--- src/rtl/micro_sequencer_if.sv ---
// Control interface between the control-store ROM word / IR / map loader and the micro
// sequencer.
//   master: drives the micro-op fields, opcode, flags, resume and map-load strobes;
//           observes rom_addr, halted, illegal_op, stack_err and sp.
//   slave:  the sequencer side (directions mirrored).
interface micro_sequencer_if #(
  parameter int unsigned AW     = 8,
  parameter int unsigned OPW    = 8,
  parameter int unsigned NFLAG  = 4,
  parameter int unsigned SDEPTH = 4
) ();
  // A single-flag build still carries a 1-bit select, which must be driven to 0.
  localparam int unsigned CSW = (NFLAG > 1) ? $clog2(NFLAG) : 1;
  localparam int unsigned SPW = $clog2(SDEPTH + 1);

  logic [OPW-1:0]   ir_op;
  logic [NFLAG-1:0] flags;
  logic             uc_inc;
  logic             uc_fetch;
  logic             uc_disp;
  logic             uc_br;
  logic             uc_call;
  logic             uc_ret;
  logic             uc_halt;
  logic [AW-1:0]    uc_tgt;
  logic [CSW-1:0]   uc_csel;
  logic             uc_cinv;
  logic             resume;
  logic             map_we;
  logic [OPW-1:0]   map_addr;
  logic [AW-1:0]    map_data;
  logic             map_clr;
  logic [AW-1:0]    rom_addr;
  logic             halted;
  logic             illegal_op;
  logic             stack_err;
  logic [SPW-1:0]   sp;

  modport master (
    output ir_op, flags, uc_inc, uc_fetch, uc_disp, uc_br, uc_call, uc_ret, uc_halt,
           uc_tgt, uc_csel, uc_cinv, resume, map_we, map_addr, map_data, map_clr,
    input  rom_addr, halted, illegal_op, stack_err, sp
  );

  modport slave (
    input  ir_op, flags, uc_inc, uc_fetch, uc_disp, uc_br, uc_call, uc_ret, uc_halt,
           uc_tgt, uc_csel, uc_cinv, resume, map_we, map_addr, map_data, map_clr,
    output rom_addr, halted, illegal_op, stack_err, sp
  );
endinterface

--- src/rtl/micro_sequencer.sv ---
// Microprogram sequencer: produces the registered control-store address each cycle.
// Supports increment, fetch, opcode dispatch through a runtime-loadable map with valid bits,
// flag-selected conditional branches, a call/return stack, halt/resume and a trap path.
// Ports:
//   clk    - rising-edge clock
//   rst_n  - synchronous active-low reset
//   bus_io - micro_sequencer_if slave: micro-op inputs, map loader, status outputs
module micro_sequencer #(
  parameter int unsigned   AW        = 8,
  parameter int unsigned   OPW       = 8,
  parameter int unsigned   NFLAG     = 4,
  parameter int unsigned   SDEPTH    = 4,
  parameter logic [AW-1:0] TRAP_ADDR = '1
) (
  input logic              clk,
  input logic              rst_n,
  micro_sequencer_if.slave bus_io
);
  localparam int unsigned CSW  = (NFLAG > 1) ? $clog2(NFLAG) : 1;
  localparam int unsigned NFE  = 2 ** CSW;
  localparam int unsigned SPW  = $clog2(SDEPTH + 1);
  localparam int unsigned SIW  = (SDEPTH > 1) ? $clog2(SDEPTH) : 1;
  localparam int unsigned NMAP = 2 ** OPW;

  typedef enum logic [0:0] {StRun, StHalted} state_e;

  state_e          state_q;
  logic [AW-1:0]   ca_q;
  logic [SPW-1:0]  sp_q;
  logic            illegal_q;
  logic            stack_err_q;
  logic [NMAP-1:0] valid_q;
  logic [AW-1:0]   map_q   [NMAP];
  logic [AW-1:0]   stack_q [SDEPTH];

  logic [AW-1:0]  ca_inc;
  logic [NFE-1:0] flags_ext;
  logic           br_taken;
  logic [SIW-1:0] push_idx;
  logic [SIW-1:0] pop_idx;
  logic           can_push;
  logic           can_pop;

  assign ca_inc    = ca_q + AW'(1);
  // Zero-extend so selects beyond the last real flag read as 0.
  assign flags_ext = NFE'(bus_io.flags);
  assign br_taken  = flags_ext[bus_io.uc_csel] ^ bus_io.uc_cinv;
  assign push_idx  = SIW'(sp_q);
  assign pop_idx   = SIW'(sp_q - SPW'(1));
  assign can_push  = sp_q < SPW'(SDEPTH);
  assign can_pop   = sp_q != '0;

  always_ff @(posedge clk) begin
    if (!rst_n) begin
      state_q     <= StRun;
      ca_q        <= '0;
      sp_q        <= '0;
      illegal_q   <= 1'b0;
      stack_err_q <= 1'b0;
      valid_q     <= '0;
    end else begin
      // Valid bits update in any state; a same-edge write survives a clear.
      if (bus_io.map_clr) valid_q <= '0;
      if (bus_io.map_we)  valid_q[bus_io.map_addr] <= 1'b1;

      unique case (state_q)
        StRun: begin
          if (bus_io.uc_halt) begin
            state_q <= StHalted;
          end else if (bus_io.uc_fetch) begin
            ca_q <= '0;
          end else if (bus_io.uc_ret) begin
            if (can_pop) begin
              ca_q <= stack_q[pop_idx];
              sp_q <= sp_q - SPW'(1);
            end else begin
              ca_q        <= TRAP_ADDR;
              stack_err_q <= 1'b1;
            end
          end else if (bus_io.uc_call) begin
            if (can_push) begin
              stack_q[push_idx] <= ca_inc;
              sp_q              <= sp_q + SPW'(1);
              ca_q              <= bus_io.uc_tgt;
            end else begin
              ca_q        <= TRAP_ADDR;
              stack_err_q <= 1'b1;
            end
          end else if (bus_io.uc_disp) begin
            // Reads the pre-edge map, so a same-edge reload is not yet visible.
            if (valid_q[bus_io.ir_op]) begin
              ca_q <= map_q[bus_io.ir_op];
            end else begin
              ca_q      <= TRAP_ADDR;
              illegal_q <= 1'b1;
            end
          end else if (bus_io.uc_br) begin
            ca_q <= br_taken ? bus_io.uc_tgt : ca_inc;
          end else if (bus_io.uc_inc) begin
            ca_q <= ca_inc;
          end
        end
        StHalted: begin
          if (bus_io.resume) begin
            state_q <= StRun;
            ca_q    <= ca_inc;
          end
        end
        default: state_q <= StRun;
      endcase
    end
  end

  // Map data needs no reset; the valid bits gate its use.
  always_ff @(posedge clk) begin
    if (rst_n && bus_io.map_we) map_q[bus_io.map_addr] <= bus_io.map_data;
  end

  assign bus_io.rom_addr   = ca_q;
  assign bus_io.halted     = (state_q == StHalted);
  assign bus_io.illegal_op = illegal_q;
  assign bus_io.stack_err  = stack_err_q;
  assign bus_io.sp         = sp_q;
endmodule

--- src/flat_wrapper.sv ---
// flat-port wrapper written by rule: the top's interface ports become plain ports
module micro_sequencer_flat 
#(
  parameter int unsigned   AW        = 8,
  parameter int unsigned   OPW       = 8,
  parameter int unsigned   NFLAG     = 4,
  parameter int unsigned   SDEPTH    = 4,
  parameter logic [AW-1:0] TRAP_ADDR = '1
)
  (clk, rst_n, bus_io_ir_op, bus_io_flags, bus_io_uc_inc, bus_io_uc_fetch, bus_io_uc_disp, bus_io_uc_br, bus_io_uc_call, bus_io_uc_ret, bus_io_uc_halt, bus_io_uc_tgt, bus_io_uc_csel, bus_io_uc_cinv, bus_io_resume, bus_io_map_we, bus_io_map_addr, bus_io_map_data, bus_io_map_clr, bus_io_rom_addr, bus_io_halted, bus_io_illegal_op, bus_io_stack_err, bus_io_sp);
  micro_sequencer_if #(.AW(AW), .OPW(OPW), .NFLAG(NFLAG), .SDEPTH(SDEPTH)) bus_io_i ();
  input logic clk;
  input logic rst_n;
  input wire logic [$bits(bus_io_i.ir_op)-1:0] bus_io_ir_op;
  input wire logic [$bits(bus_io_i.flags)-1:0] bus_io_flags;
  input wire logic [$bits(bus_io_i.uc_inc)-1:0] bus_io_uc_inc;
  input wire logic [$bits(bus_io_i.uc_fetch)-1:0] bus_io_uc_fetch;
  input wire logic [$bits(bus_io_i.uc_disp)-1:0] bus_io_uc_disp;
  input wire logic [$bits(bus_io_i.uc_br)-1:0] bus_io_uc_br;
  input wire logic [$bits(bus_io_i.uc_call)-1:0] bus_io_uc_call;
  input wire logic [$bits(bus_io_i.uc_ret)-1:0] bus_io_uc_ret;
  input wire logic [$bits(bus_io_i.uc_halt)-1:0] bus_io_uc_halt;
  input wire logic [$bits(bus_io_i.uc_tgt)-1:0] bus_io_uc_tgt;
  input wire logic [$bits(bus_io_i.uc_csel)-1:0] bus_io_uc_csel;
  input wire logic [$bits(bus_io_i.uc_cinv)-1:0] bus_io_uc_cinv;
  input wire logic [$bits(bus_io_i.resume)-1:0] bus_io_resume;
  input wire logic [$bits(bus_io_i.map_we)-1:0] bus_io_map_we;
  input wire logic [$bits(bus_io_i.map_addr)-1:0] bus_io_map_addr;
  input wire logic [$bits(bus_io_i.map_data)-1:0] bus_io_map_data;
  input wire logic [$bits(bus_io_i.map_clr)-1:0] bus_io_map_clr;
  output wire logic [$bits(bus_io_i.rom_addr)-1:0] bus_io_rom_addr;
  output wire logic [$bits(bus_io_i.halted)-1:0] bus_io_halted;
  output wire logic [$bits(bus_io_i.illegal_op)-1:0] bus_io_illegal_op;
  output wire logic [$bits(bus_io_i.stack_err)-1:0] bus_io_stack_err;
  output wire logic [$bits(bus_io_i.sp)-1:0] bus_io_sp;
  assign bus_io_i.ir_op = bus_io_ir_op;
  assign bus_io_i.flags = bus_io_flags;
  assign bus_io_i.uc_inc = bus_io_uc_inc;
  assign bus_io_i.uc_fetch = bus_io_uc_fetch;
  assign bus_io_i.uc_disp = bus_io_uc_disp;
  assign bus_io_i.uc_br = bus_io_uc_br;
  assign bus_io_i.uc_call = bus_io_uc_call;
  assign bus_io_i.uc_ret = bus_io_uc_ret;
  assign bus_io_i.uc_halt = bus_io_uc_halt;
  assign bus_io_i.uc_tgt = bus_io_uc_tgt;
  assign bus_io_i.uc_csel = bus_io_uc_csel;
  assign bus_io_i.uc_cinv = bus_io_uc_cinv;
  assign bus_io_i.resume = bus_io_resume;
  assign bus_io_i.map_we = bus_io_map_we;
  assign bus_io_i.map_addr = bus_io_map_addr;
  assign bus_io_i.map_data = bus_io_map_data;
  assign bus_io_i.map_clr = bus_io_map_clr;
  assign bus_io_rom_addr = bus_io_i.rom_addr;
  assign bus_io_halted = bus_io_i.halted;
  assign bus_io_illegal_op = bus_io_i.illegal_op;
  assign bus_io_stack_err = bus_io_i.stack_err;
  assign bus_io_sp = bus_io_i.sp;
  micro_sequencer #(.AW(AW), .OPW(OPW), .NFLAG(NFLAG), .SDEPTH(SDEPTH), .TRAP_ADDR(TRAP_ADDR)) u_core (.clk(clk), .rst_n(rst_n), .bus_io(bus_io_i));
endmodule
--- config.mk ---
export PLATFORM = asap7
export DESIGN_NAME = micro_sequencer_flat
export DESIGN_NICKNAME = d
export VERILOG_FILES = /design/src/rtl/micro_sequencer_if.sv /design/src/rtl/micro_sequencer.sv /design/src/flat_wrapper.sv
export SDC_FILE = /design/constraint.sdc
export NUM_CORES = 2
export LEC_CHECK = 0
export BUFFER_PORTS_ARGS = -buffer_cell BUFx2_ASAP7_75t_R
export CAP_MARGIN = 10
export CORE_ASPECT_RATIO = 0.8
export CORE_MARGIN = 1
export CORE_UTILIZATION = 30
export CORNER = BC
export DETAILED_ROUTE_END_ITERATION = 16
export PLACE_DENSITY = 0.47
export SYNTH_ARGS = -nofsm -noshare
export SYNTH_HDL_FRONTEND = slang
export SYNTH_SLANG_ARGS = --single-unit
--- constraint.sdc ---
# times in ps, capacitances in fF
create_clock -name clk -period 730 [get_ports clk]
set_input_delay 36.5 -clock clk [delete_from_list [all_inputs] [get_ports clk]]
set_output_delay 36.5 -clock clk [all_outputs]
set_load 0.5 [all_outputs]
--- asap7_excerpts/config.mk ---
# Excerpt of asap7/config.mk
# The design's config.mk overrides what is set with ?=.
export DONT_USE_CELLS          = *x1p*_ASAP7* *xp*_ASAP7*
export DONT_USE_CELLS          += SDF* ICG*
export PLACE_DENSITY ?= 0.60
export MIN_ROUTING_LAYER       ?= M2
export MIN_CLK_ROUTING_LAYER   ?= M4
export MAX_ROUTING_LAYER       ?= M7
--- asap7_excerpts/tech.lef ---
# Excerpt of asap7/lef/asap7_tech_1x_201209.lef
LAYER M1
  TYPE ROUTING ;
  DIRECTION VERTICAL ;
  PITCH 0.036 ;
  WIDTH 0.018 ;
END M1
LAYER M2
  TYPE ROUTING ;
  DIRECTION HORIZONTAL ;
  WIDTH 0.018 ;
  PITCH 0.045 0.036 ;
END M2
LAYER M3
  TYPE ROUTING ;
  DIRECTION VERTICAL ;
  PITCH 0.036 ;
  WIDTH 0.018 ;
END M3
LAYER M4
  TYPE ROUTING ;
  DIRECTION HORIZONTAL ;
  PITCH 0.048 ;
  WIDTH 0.024 ;
END M4
LAYER M5
  TYPE ROUTING ;
  DIRECTION VERTICAL ;
  PITCH 0.048 ;
  WIDTH 0.024 ;
END M5
LAYER M6
  TYPE ROUTING ;
  DIRECTION HORIZONTAL ;
  PITCH 0.064 ;
  WIDTH 0.032 ;
END M6
LAYER M7
  TYPE ROUTING ;
  DIRECTION VERTICAL ;
  PITCH 0.064 ;
  WIDTH 0.032 ;
  TYPE ROUTING ;
  DIRECTION VERTICAL ;
END M7
# Excerpt of asap7/lef/asap7sc7p5t_28_R_1x_220121a.lef
SITE asap7sc7p5t
  CLASS CORE ;
  SIZE 0.054 BY 0.270 ;
END asap7sc7p5t
--- asap7_excerpts/setRC.tcl ---
# Excerpt of asap7/setRC.tcl
# Resistance in kohm and capacitance in fF, per um of wire. Final timing uses extracted values instead.
set_layer_rc -layer M2 -resistance 4.62311E-02 -capacitance 1.84542E-01
set_layer_rc -layer M3 -resistance 3.63251E-02 -capacitance 1.53955E-01
set_layer_rc -layer M4 -resistance 2.03083E-02 -capacitance 1.89434E-01
set_layer_rc -layer M5 -resistance 1.93005E-02 -capacitance 1.71593E-01
set_layer_rc -layer M6 -resistance 1.18619E-02 -capacitance 1.76146E-01
set_layer_rc -layer M7 -resistance 1.25311E-02 -capacitance 1.47030E-01
set_wire_rc -signal -resistance 3.23151E-02 -capacitance 1.73323E-01
set_wire_rc -clock -resistance 5.13971E-02 -capacitance 1.44549E-01
--- asap7_excerpts/cells.lib ---
/* Parts of the Liberty data used for synthesis and timing (excerpt, values as in the source).
   Cells: for some kinds of gate, the type with the most instances after synthesis. It also covers
   part of the worst setup path after layout. Some of that path's arcs have their delay table, in
   full. Further tables are examples, with their first few index points only. Units and nominal
   conditions, the same in each file, are given once. Other cells, attributes and tables are
   omitted. */
/* asap7/lib/NLDM/asap7sc7p5t_AO_RVT_FF_nldm_211120.lib.gz */
library (asap7sc7p5t_AO_RVT_FF_nldm_211120) {
  delay_model : table_lookup;
  capacitive_load_unit (1,ff);
  leakage_power_unit : "1pW";
  time_unit : "1ps";
  voltage_unit : "1V";
  nom_temperature : 0;
  nom_voltage : 0.77;
  operating_conditions (PVT_0P77V_0C) {
    process : 1;
    temperature : 0;
    voltage : 0.77;
  }
  power_lut_template (power_template_7x7_x1) {
    variable_1 : input_transition_time;
    variable_2 : total_output_net_capacitance;
  }
  cell (AO21x1_ASAP7_75t_R) {
    area : 0.08748;
    leakage_power () {
      value : 82.0151;
    }
    pin (Y) {
      direction : output;
      function : "(A1 * A2) + (B)";
      internal_power () {
        related_pin : "B";
        when : "(!A1 * !A2)";
        rise_power (power_template_7x7_x1) {
          index_1 ("5, 10, 20");
          index_2 ("0.72, 1.44");
          values ( \
            "0.124563, 0.130423", \
            "0.118582, 0.123404", \
            "0.11508, 0.119451" \
          );
        }
      }
    }
    pin (A1) {
      direction : input;
      capacitance : 0.620008;
    }
    pin (A2) {
      direction : input;
      capacitance : 0.634173;
    }
    pin (B) {
      direction : input;
      capacitance : 0.634463;
    }
  }
}
/* asap7/lib/NLDM/asap7sc7p5t_INVBUF_RVT_FF_nldm_220122.lib.gz */
library (asap7sc7p5t_INVBUF_RVT_FF_nldm_211120) {
  lu_table_template (delay_template_7x7_x1) {
    variable_1 : input_net_transition;
    variable_2 : total_output_net_capacitance;
  }
  cell (BUFx2_ASAP7_75t_R) {
    area : 0.0729;
    leakage_power () {
      value : 86.9786;
    }
    pin (Y) {
      direction : output;
      function : "A";
    }
    pin (A) {
      direction : input;
      capacitance : 0.577042;
    }
  }
  cell (INVx13_ASAP7_75t_R) {
    area : 0.2187;
    pin (Y) {
      direction : output;
      function : "!A";
      timing () {
        related_pin : "A";
        timing_sense : negative_unate;
        timing_type : combinational;
        cell_fall (delay_template_7x7_x1) {
          index_1 ("5, 10, 20, 40, 80, 160, 320");
          index_2 ("11.52, 23.04, 46.08, 92.16, 184.32, 368.64, 737.28");
          values ( \
            "5.99065, 8.29647, 12.853, 21.9175, 39.9898, 76.1751, 148.542", \
            "7.23867, 9.74777, 14.3292, 23.342, 41.4708, 77.6425, 149.971", \
            "8.93508, 12.1811, 17.3937, 26.5422, 44.515, 80.6249, 152.997", \
            "11.0395, 15.2722, 22.051, 32.5497, 50.765, 87.0037, 159.176", \
            "13.5834, 19.2372, 28.1374, 41.5859, 62.8069, 99.5596, 171.892", \
            "16.2502, 23.8754, 35.7047, 53.5804, 80.4022, 122.935, 195.425", \
            "18.6969, 28.7774, 44.3658, 68.4259, 104.406, 158.929, 243.27" \
          );
        }
      }
    }
    pin (A) {
      direction : input;
      capacitance : 8.30096;
    }
  }
}
/* asap7/lib/NLDM/asap7sc7p5t_OA_RVT_FF_nldm_211120.lib.gz */
library (asap7sc7p5t_OA_RVT_FF_nldm_211120) {
  lu_table_template (delay_template_7x7_x1) {
    variable_1 : input_net_transition;
    variable_2 : total_output_net_capacitance;
  }
  cell (OA211x2_ASAP7_75t_R) {
    area : 0.11664;
    pin (Y) {
      direction : output;
      function : "(A1 * B * C) + (A2 * B * C)";
      timing () {
        related_pin : "A2";
        timing_sense : positive_unate;
        timing_type : combinational;
        cell_rise (delay_template_7x7_x1) {
          index_1 ("5, 10, 20, 40, 80, 160, 320");
          index_2 ("1.44, 2.88, 5.76, 11.52, 23.04, 46.08, 92.16");
          values ( \
            "18.9111, 21.8162, 26.5838, 34.8816, 50.3888, 80.7696, 141.318", \
            "20.1129, 22.9737, 27.7527, 36.0549, 51.5741, 81.9599, 142.505", \
            "22.9453, 25.7867, 30.5321, 38.8452, 54.363, 84.7548, 145.299", \
            "27.1119, 30.025, 34.8583, 43.2293, 58.7488, 89.155, 149.69", \
            "32.6219, 35.5712, 40.3539, 48.7718, 64.4179, 94.6897, 155.235", \
            "39.4536, 42.5448, 47.4759, 55.8553, 71.3019, 101.83, 162.8", \
            "46.9793, 50.5688, 55.9108, 64.4178, 79.9868, 110.3, 170.976" \
          );
        }
      }
    }
    pin (A1) {
      direction : input;
      capacitance : 0.541166;
    }
    pin (A2) {
      direction : input;
      capacitance : 0.570419;
    }
    pin (B) {
      direction : input;
      capacitance : 0.437017;
    }
    pin (C) {
      direction : input;
      capacitance : 0.447261;
    }
  }
}
/* asap7/lib/NLDM/asap7sc7p5t_SIMPLE_RVT_FF_nldm_211120.lib.gz */
library (asap7sc7p5t_SIMPLE_RVT_FF_nldm_250407) {
  lu_table_template (delay_template_7x7) {
    variable_1 : input_net_transition;
    variable_2 : total_output_net_capacitance;
  }
  cell (NOR2x1_ASAP7_75t_R) {
    area : 0.08748;
    cell_leakage_power : 45.8729;
    leakage_power () {
      value : 45.8729;
    }
    pin (Y) {
      direction : output;
      function : "(!A * !B)";
    }
    pin (A) {
      direction : input;
      capacitance : 1.08944;
    }
    pin (B) {
      direction : input;
      capacitance : 1.10419;
    }
  }
  cell (OR3x1_ASAP7_75t_R) {
    area : 0.08748;
    pin (Y) {
      direction : output;
      function : "(A) + (B) + (C)";
      timing () {
        related_pin : "A";
        timing_sense : positive_unate;
        timing_type : combinational;
        cell_fall (delay_template_7x7) {
          index_1 ("5, 10, 20, 40, 80, 160, 320");
          index_2 ("0.72, 1.44, 2.88, 5.76, 11.52, 23.04, 46.08");
          values ( \
            "17.9991, 20.5635, 24.8166, 32.2026, 45.8747, 72.5993, 125.823", \
            "19.2306, 21.7854, 26.045, 33.4353, 47.1098, 73.841, 127.065", \
            "22.079, 24.6317, 28.8915, 36.2849, 49.9621, 76.7037, 129.928", \
            "26.5332, 29.1725, 33.542, 41.0852, 54.8386, 81.5859, 134.822", \
            "33.1559, 35.8486, 40.2492, 47.8224, 61.7935, 88.764, 142.04", \
            "43.2044, 46.103, 50.6897, 58.3465, 72.2511, 99.2284, 152.798", \
            "59.3552, 62.4705, 67.4788, 75.4555, 89.3861, 116.242, 169.615" \
          );
        }
      }
    }
    pin (A) {
      direction : input;
      capacitance : 0.653695;
    }
    pin (B) {
      direction : input;
      capacitance : 0.613187;
    }
    pin (C) {
      direction : input;
      capacitance : 0.646268;
    }
  }
}
/* asap7/lib/NLDM/asap7sc7p5t_SEQ_RVT_FF_nldm_220123.lib */
library (asap7sc7p5t_SEQ_RVT_FF_nldm_220123) {
  power_lut_template (passive_power_template_7x1) {
    variable_1 : input_transition_time;
  }
  cell (DFFHQNx1_ASAP7_75t_R) {
    area : 0.2916;
    leakage_power () {
      value : 150.698;
    }
    pin (QN) {
      direction : output;
      function : "IQN";
    }
    pin (CLK) {
      direction : input;
      capacitance : 0.52201;
      internal_power () {
        when : "(!D * !QN)";
        fall_power (passive_power_template_7x1) {
          index_1 ("5, 10");
          values ( \
            "0.729938, 0.724046" \
          );
        }
      }
    }
    pin (D) {
      direction : input;
      capacitance : 0.62135;
    }
    ff (IQN,IQNN) {
      clocked_on : "CLK";
      next_state : "!D";
    }
  }
}
Cells and area after synthesis, for the excerpt's cell types
- cells by type (cell ; number ; area of all instances (µm²)):
    AO21x1 ; 2677 ; 234.184
    DFFHQNx1 ; 2350 ; 685.260
    NOR2x1 ; 2074 ; 181.434
    BUFx2 ; 978 ; 71.296
    OA211x2 ; 730 ; 85.147
    OR3x1 ; 42 ; 3.674
    other types (37) ; 3384 ; 308.863
    total ; 12235 ; 1569.858

Cell delays on the worst setup path of the routed design
With extracted wires. A load is pins plus wire; the timer also models wire resistance, so a delay can differ from the table's value at that load.
- path kind: input-to-reg
- input arrival: 36.5 ps
- arcs (cell ; timing arc ; edges ; wire delay to the input (ps) ; input transition (ps) ; load capacitance (fF) ; arc delay (ps)):
    BUFx8 ; A to Y ; rise to rise ; 0.1 ; 0.2 ; 47.24 ; 23.0
    INVx13 ; A to Y ; rise to fall ; 34.9 ; 115.5 ; 13.66 ; 14.8
    BUFx24 ; A to Y ; fall to fall ; 0.4 ; 26.6 ; 110.27 ; 26.1
    BUFx3 ; A to Y ; fall to fall ; 153.1 ; 481.8 ; 53.69 ; 98.6
    OA211x2 ; A2 to Y ; fall to fall ; 25.3 ; 130.4 ; 2.29 ; 50.0
    AOI211x1 ; B to Y ; fall to rise ; 0.6 ; 17.6 ; 0.80 ; 12.3
    OA33x2 ; B1 to Y ; rise to rise ; 0.1 ; 29.3 ; 2.60 ; 28.2
    OA211x2 ; A2 to Y ; rise to rise ; 0.7 ; 15.6 ; 3.90 ; 25.5
    AOI221x1 ; B2 to Y ; rise to fall ; 2.1 ; 22.1 ; 0.70 ; 12.8
    OR3x1 ; A to Y ; fall to fall ; 0.1 ; 28.5 ; 2.97 ; 30.7
    AO221x1 ; B1 to Y ; fall to fall ; 1.0 ; 20.8 ; 0.79 ; 23.4
    BUFx2 ; A to Y ; fall to fall ; 0.1 ; 9.8 ; 1.37 ; 14.8
    AOI21x1 ; A2 to Y ; fall to rise ; 0.2 ; 6.9 ; 0.64 ; 7.8
    BUFx2 ; A to Y ; rise to rise ; 0.0 ; 25.2 ; 0.89 ; 17.2
- data arrival time: 640.4 ps
- data required time: 824.1 ps
- setup slack: 183.7 ps

==> qor.yml <==
timing:
  relSlewSlack_pct: -51.2
  finalMaxSlewViolations: 80
  skew_ps: 11.6
  fmax_ghz: 1.83
  finalHoldViolations: 0
  fin_crit_ps: 546
  tns_ps: 0
  rsz0062_at_grt: "no"
  setup_violations: 0
  max_slew.worst_pin.slew_ps: 484
  period_share_pct: 74.8
outcome:
  violations: "max-slew violations"
  status: "finished with violations"
global_route:
  grt_pass1_vias: 91800
  grt-ovfl-total: 0
  top_usage_layer: "M2"
  gr-usage-m3_pct: 17.8
  grt_pass1_wl_mm: 63.9
  grt_max_degree: 160
  grt.m2_usage_pct: 25.0
  gr-usage-all-layers_pct: 9.59
  grt_use_m4_pct: 2.92
finish:
  postLayoutCoreUtil_pct: 30.8
  fin_cells: 12500
  final.fill_count: 22500
  diodes: 0
  fin_area_um2: 1600
  area_delta_synth_final_pct: 2.24
  drive_above_1_share_pct: 19.5
  nets: 11600
route:
  dr.pass1.iters: 4
  drt_wl_total_mm: 46.5
  drc_errors: 0
  viasPerCell: 8.76
  drt_iter0_drc: 2509
  wl_per_cell_um: 3.73
  ant_nets: 0
  num_vias: 109000
placed_design:
  io_buffers: 64
  gp_congestion: 0.582
  dp_hpwl_mm: 28.2
  dp_cells: 12100
  placed_cell_area_um2: 1530
flow_run:
  drv_cap: 0
clock_network:
  ctsHtreeMaxLevel: 3
  numCtsBuffers: 121
  root_buffer: "BUFx16f"
  cts.sinks: 2350
  clk_pin_slew_ps: 14
  cts_tree: "done"
  cts_buffer_depth: 4
  insertion_delay_ps: 112
  cts_setup_buffers: 0
synthesis:
  synth-seq-cells: 2350
  synth_area_per_cell_um2: 0.128
  ys.flop_type: "DFFHQNx1"
  yosysWarnings: 1
  seq_area_frac_synth_pct: 43.7
  synth_async_sr_flop_share_pct: 0
  syn_area_um2: 1570
  syn_nets: 12300
  synth_area_leaders: "DFFHQNx1, AO21x1, NOR2x1"
  synth_cell_types: 43
  yosysTopAreaCell: "DFFHQNx1"
  synthCells: 12200
  synth_top_area_share_pct: 43.7
critical_path:
  critPathCaptureType: "flop"
  crit_fanout: 95
  cp-start-kind: "input port"
  worstPathArrival_ps: 640
  crit_type: "in2reg"
  crit_start: "bus_io_ir_op[0]"
  crit_required_ps: 824
  reg2reg_from: "u_core.bus_io.sp[1]$_SDFFE_PN0P_"
pwr:
  power.density_cell_area_nw_per_um2: 6940
  p_leak_nw: 1030
  max-vdd-ir-drop_uv: 3600
floorplan:
  ios: 65
  start_util_pct: 30.1
  rows: 239
  die_x_um: 82.9
  coreArea_um2: 5220
  die_y_um: 66.7
  die-area_um2: 5530
min_path:
  min-delay-path-class: "in2reg"
  hp-start: "bus_io_map_data[1]"
-- cells in the final DEF, fill, tap and decap left out, types with 125 or more instances in the layout --
cell      instances
DFFHQNx1       2350
AO21x1         2677
AOI211x1        213
INVx1           676
BUFx24          125
NOR2x1         2073
AND2x2          439
BUFx2           204
OA211x2         730
AND3x1          179
OR2x2           302
OR4x1           142
NAND2x1         808
-- flip-flops by register name (all words and copies together) (netlist names) --
signal,count
u_core.bus_io.sp,3
u_core.bus_io.rom_addr,8
u_core.bus_io.stack_err,1
u_core.map_q,2048
u_core.bus_io.halted,1
u_core.valid_q,256
u_core.stack_q,32
u_core.bus_io.illegal_op,1
-- metal layers --
metal  share of wire (%)  routed length (um)
M2                    44               20500
M3                    44               20300
M4                    10                4780
M5                   1.7                 803
M6                  0.15                  71
M7                 0.037                  17
-- final timing paths --
| check | to | slack [ps] | cells after the start |
|---|---|---|---|
| worst min register to register | u_core.valid_q[89]$_SDFF_PN0_ | 36 | 1 |
| worst max register to register | u_core.bus_io.rom_addr[3]$_SDFFE_PN0P_ | 353 | 10 |
| worst min-delay path | u_core.map_q[129][1]$_DFFE_PP_ | 13 | 5 |
| worst max-delay path | u_core.bus_io.rom_addr[1]$_SDFFE_PN0P_ | 184 | 14 |
-- final cells by class --
class / count / area [um2] / area share (%)
Clock buffer: 204 / 66.3 / 4.13
Timing Repair Buffer: 342 / 32.0 / 1.99
Clock inverter: 16 / 1.68 / 0.104
Multi-Input combinational cell: 8042 / 765 / 47.7
Tap cell: 839 / 24.5 / 1.52
Inverter: 681 / 30.1 / 1.88
Sequential cell: 2350 / 685 / 42.7
-- stage by stage --
| stage | total power, mW | hold slack, ps | worst slack (ps) |
|---|---|---|---|
| 2_1_floorplan | 6.58 | 33.9 | 434 |
| 3_3_place_gp | 6.78 | 35.0 | 171 |
| 3_5_place_dp | 6.78 | 35.3 | 167 |
| 4_1_cts | 11.2 | 0.388 | 268 |
| 5_1_grt | 11.4 | 1.96 | 183 |
| 6_report | 11.1 | 12.9 | 184 |
-- critical path, stage by stage --
cell      delay [ps]
BUFx8             23
INVx13            15
BUFx24            26
BUFx3             99
OA211x2           50
AOI211x1          12
OA33x2            28
OA211x2           26
AOI221x1          13
OR3x1             31
AO221x1           23
BUFx2             15
AOI21x1            8
BUFx2             17
-- power breakdown --
part	total, mW	leakage (nW)	switching, mW	internal, mW
clock network	4.49	68.2	1.80	2.70
registers	5.37	309	0.171	5.20
logic	1.27	658	0.660	0.606
-- cell families (layout without fill, tap and decap cells) --
group           after synthesis  count (layout)  synth area share [%]
buf+inv                    1843            1243                  7.62
flops                      2350            2350                  43.7
simple gates               4000            4000                  22.5
compound gates             4033            4033                  26.2
xor+xnor                      9               9                0.0919
-- repair_timing --
| action | in CTS | in global routing |
|---|---|---|
| hold buffers | 127 | 0 |
| setup endpoints to repair | 0 | 0 |
| endpoints found under the hold margin | 521 | 0 |
| resized for setup | 0 | 0 |
-- Yosys cell counts, types with 146 or more instances --
| cell | n |
|---|---|
| AOI211x1 | 213 |
| NOR2x1 | 2074 |
| OR2x2 | 302 |
| BUFx3 | 146 |
| OA211x2 | 730 |
| BUFx2 | 978 |
| AO21x1 | 2677 |
| AND2x2 | 440 |
| AND3x1 | 179 |
| DFFHQNx1 | 2350 |
| INVx1 | 679 |
| NAND2x1 | 808 |
Power figures use the tool's default switching activity.
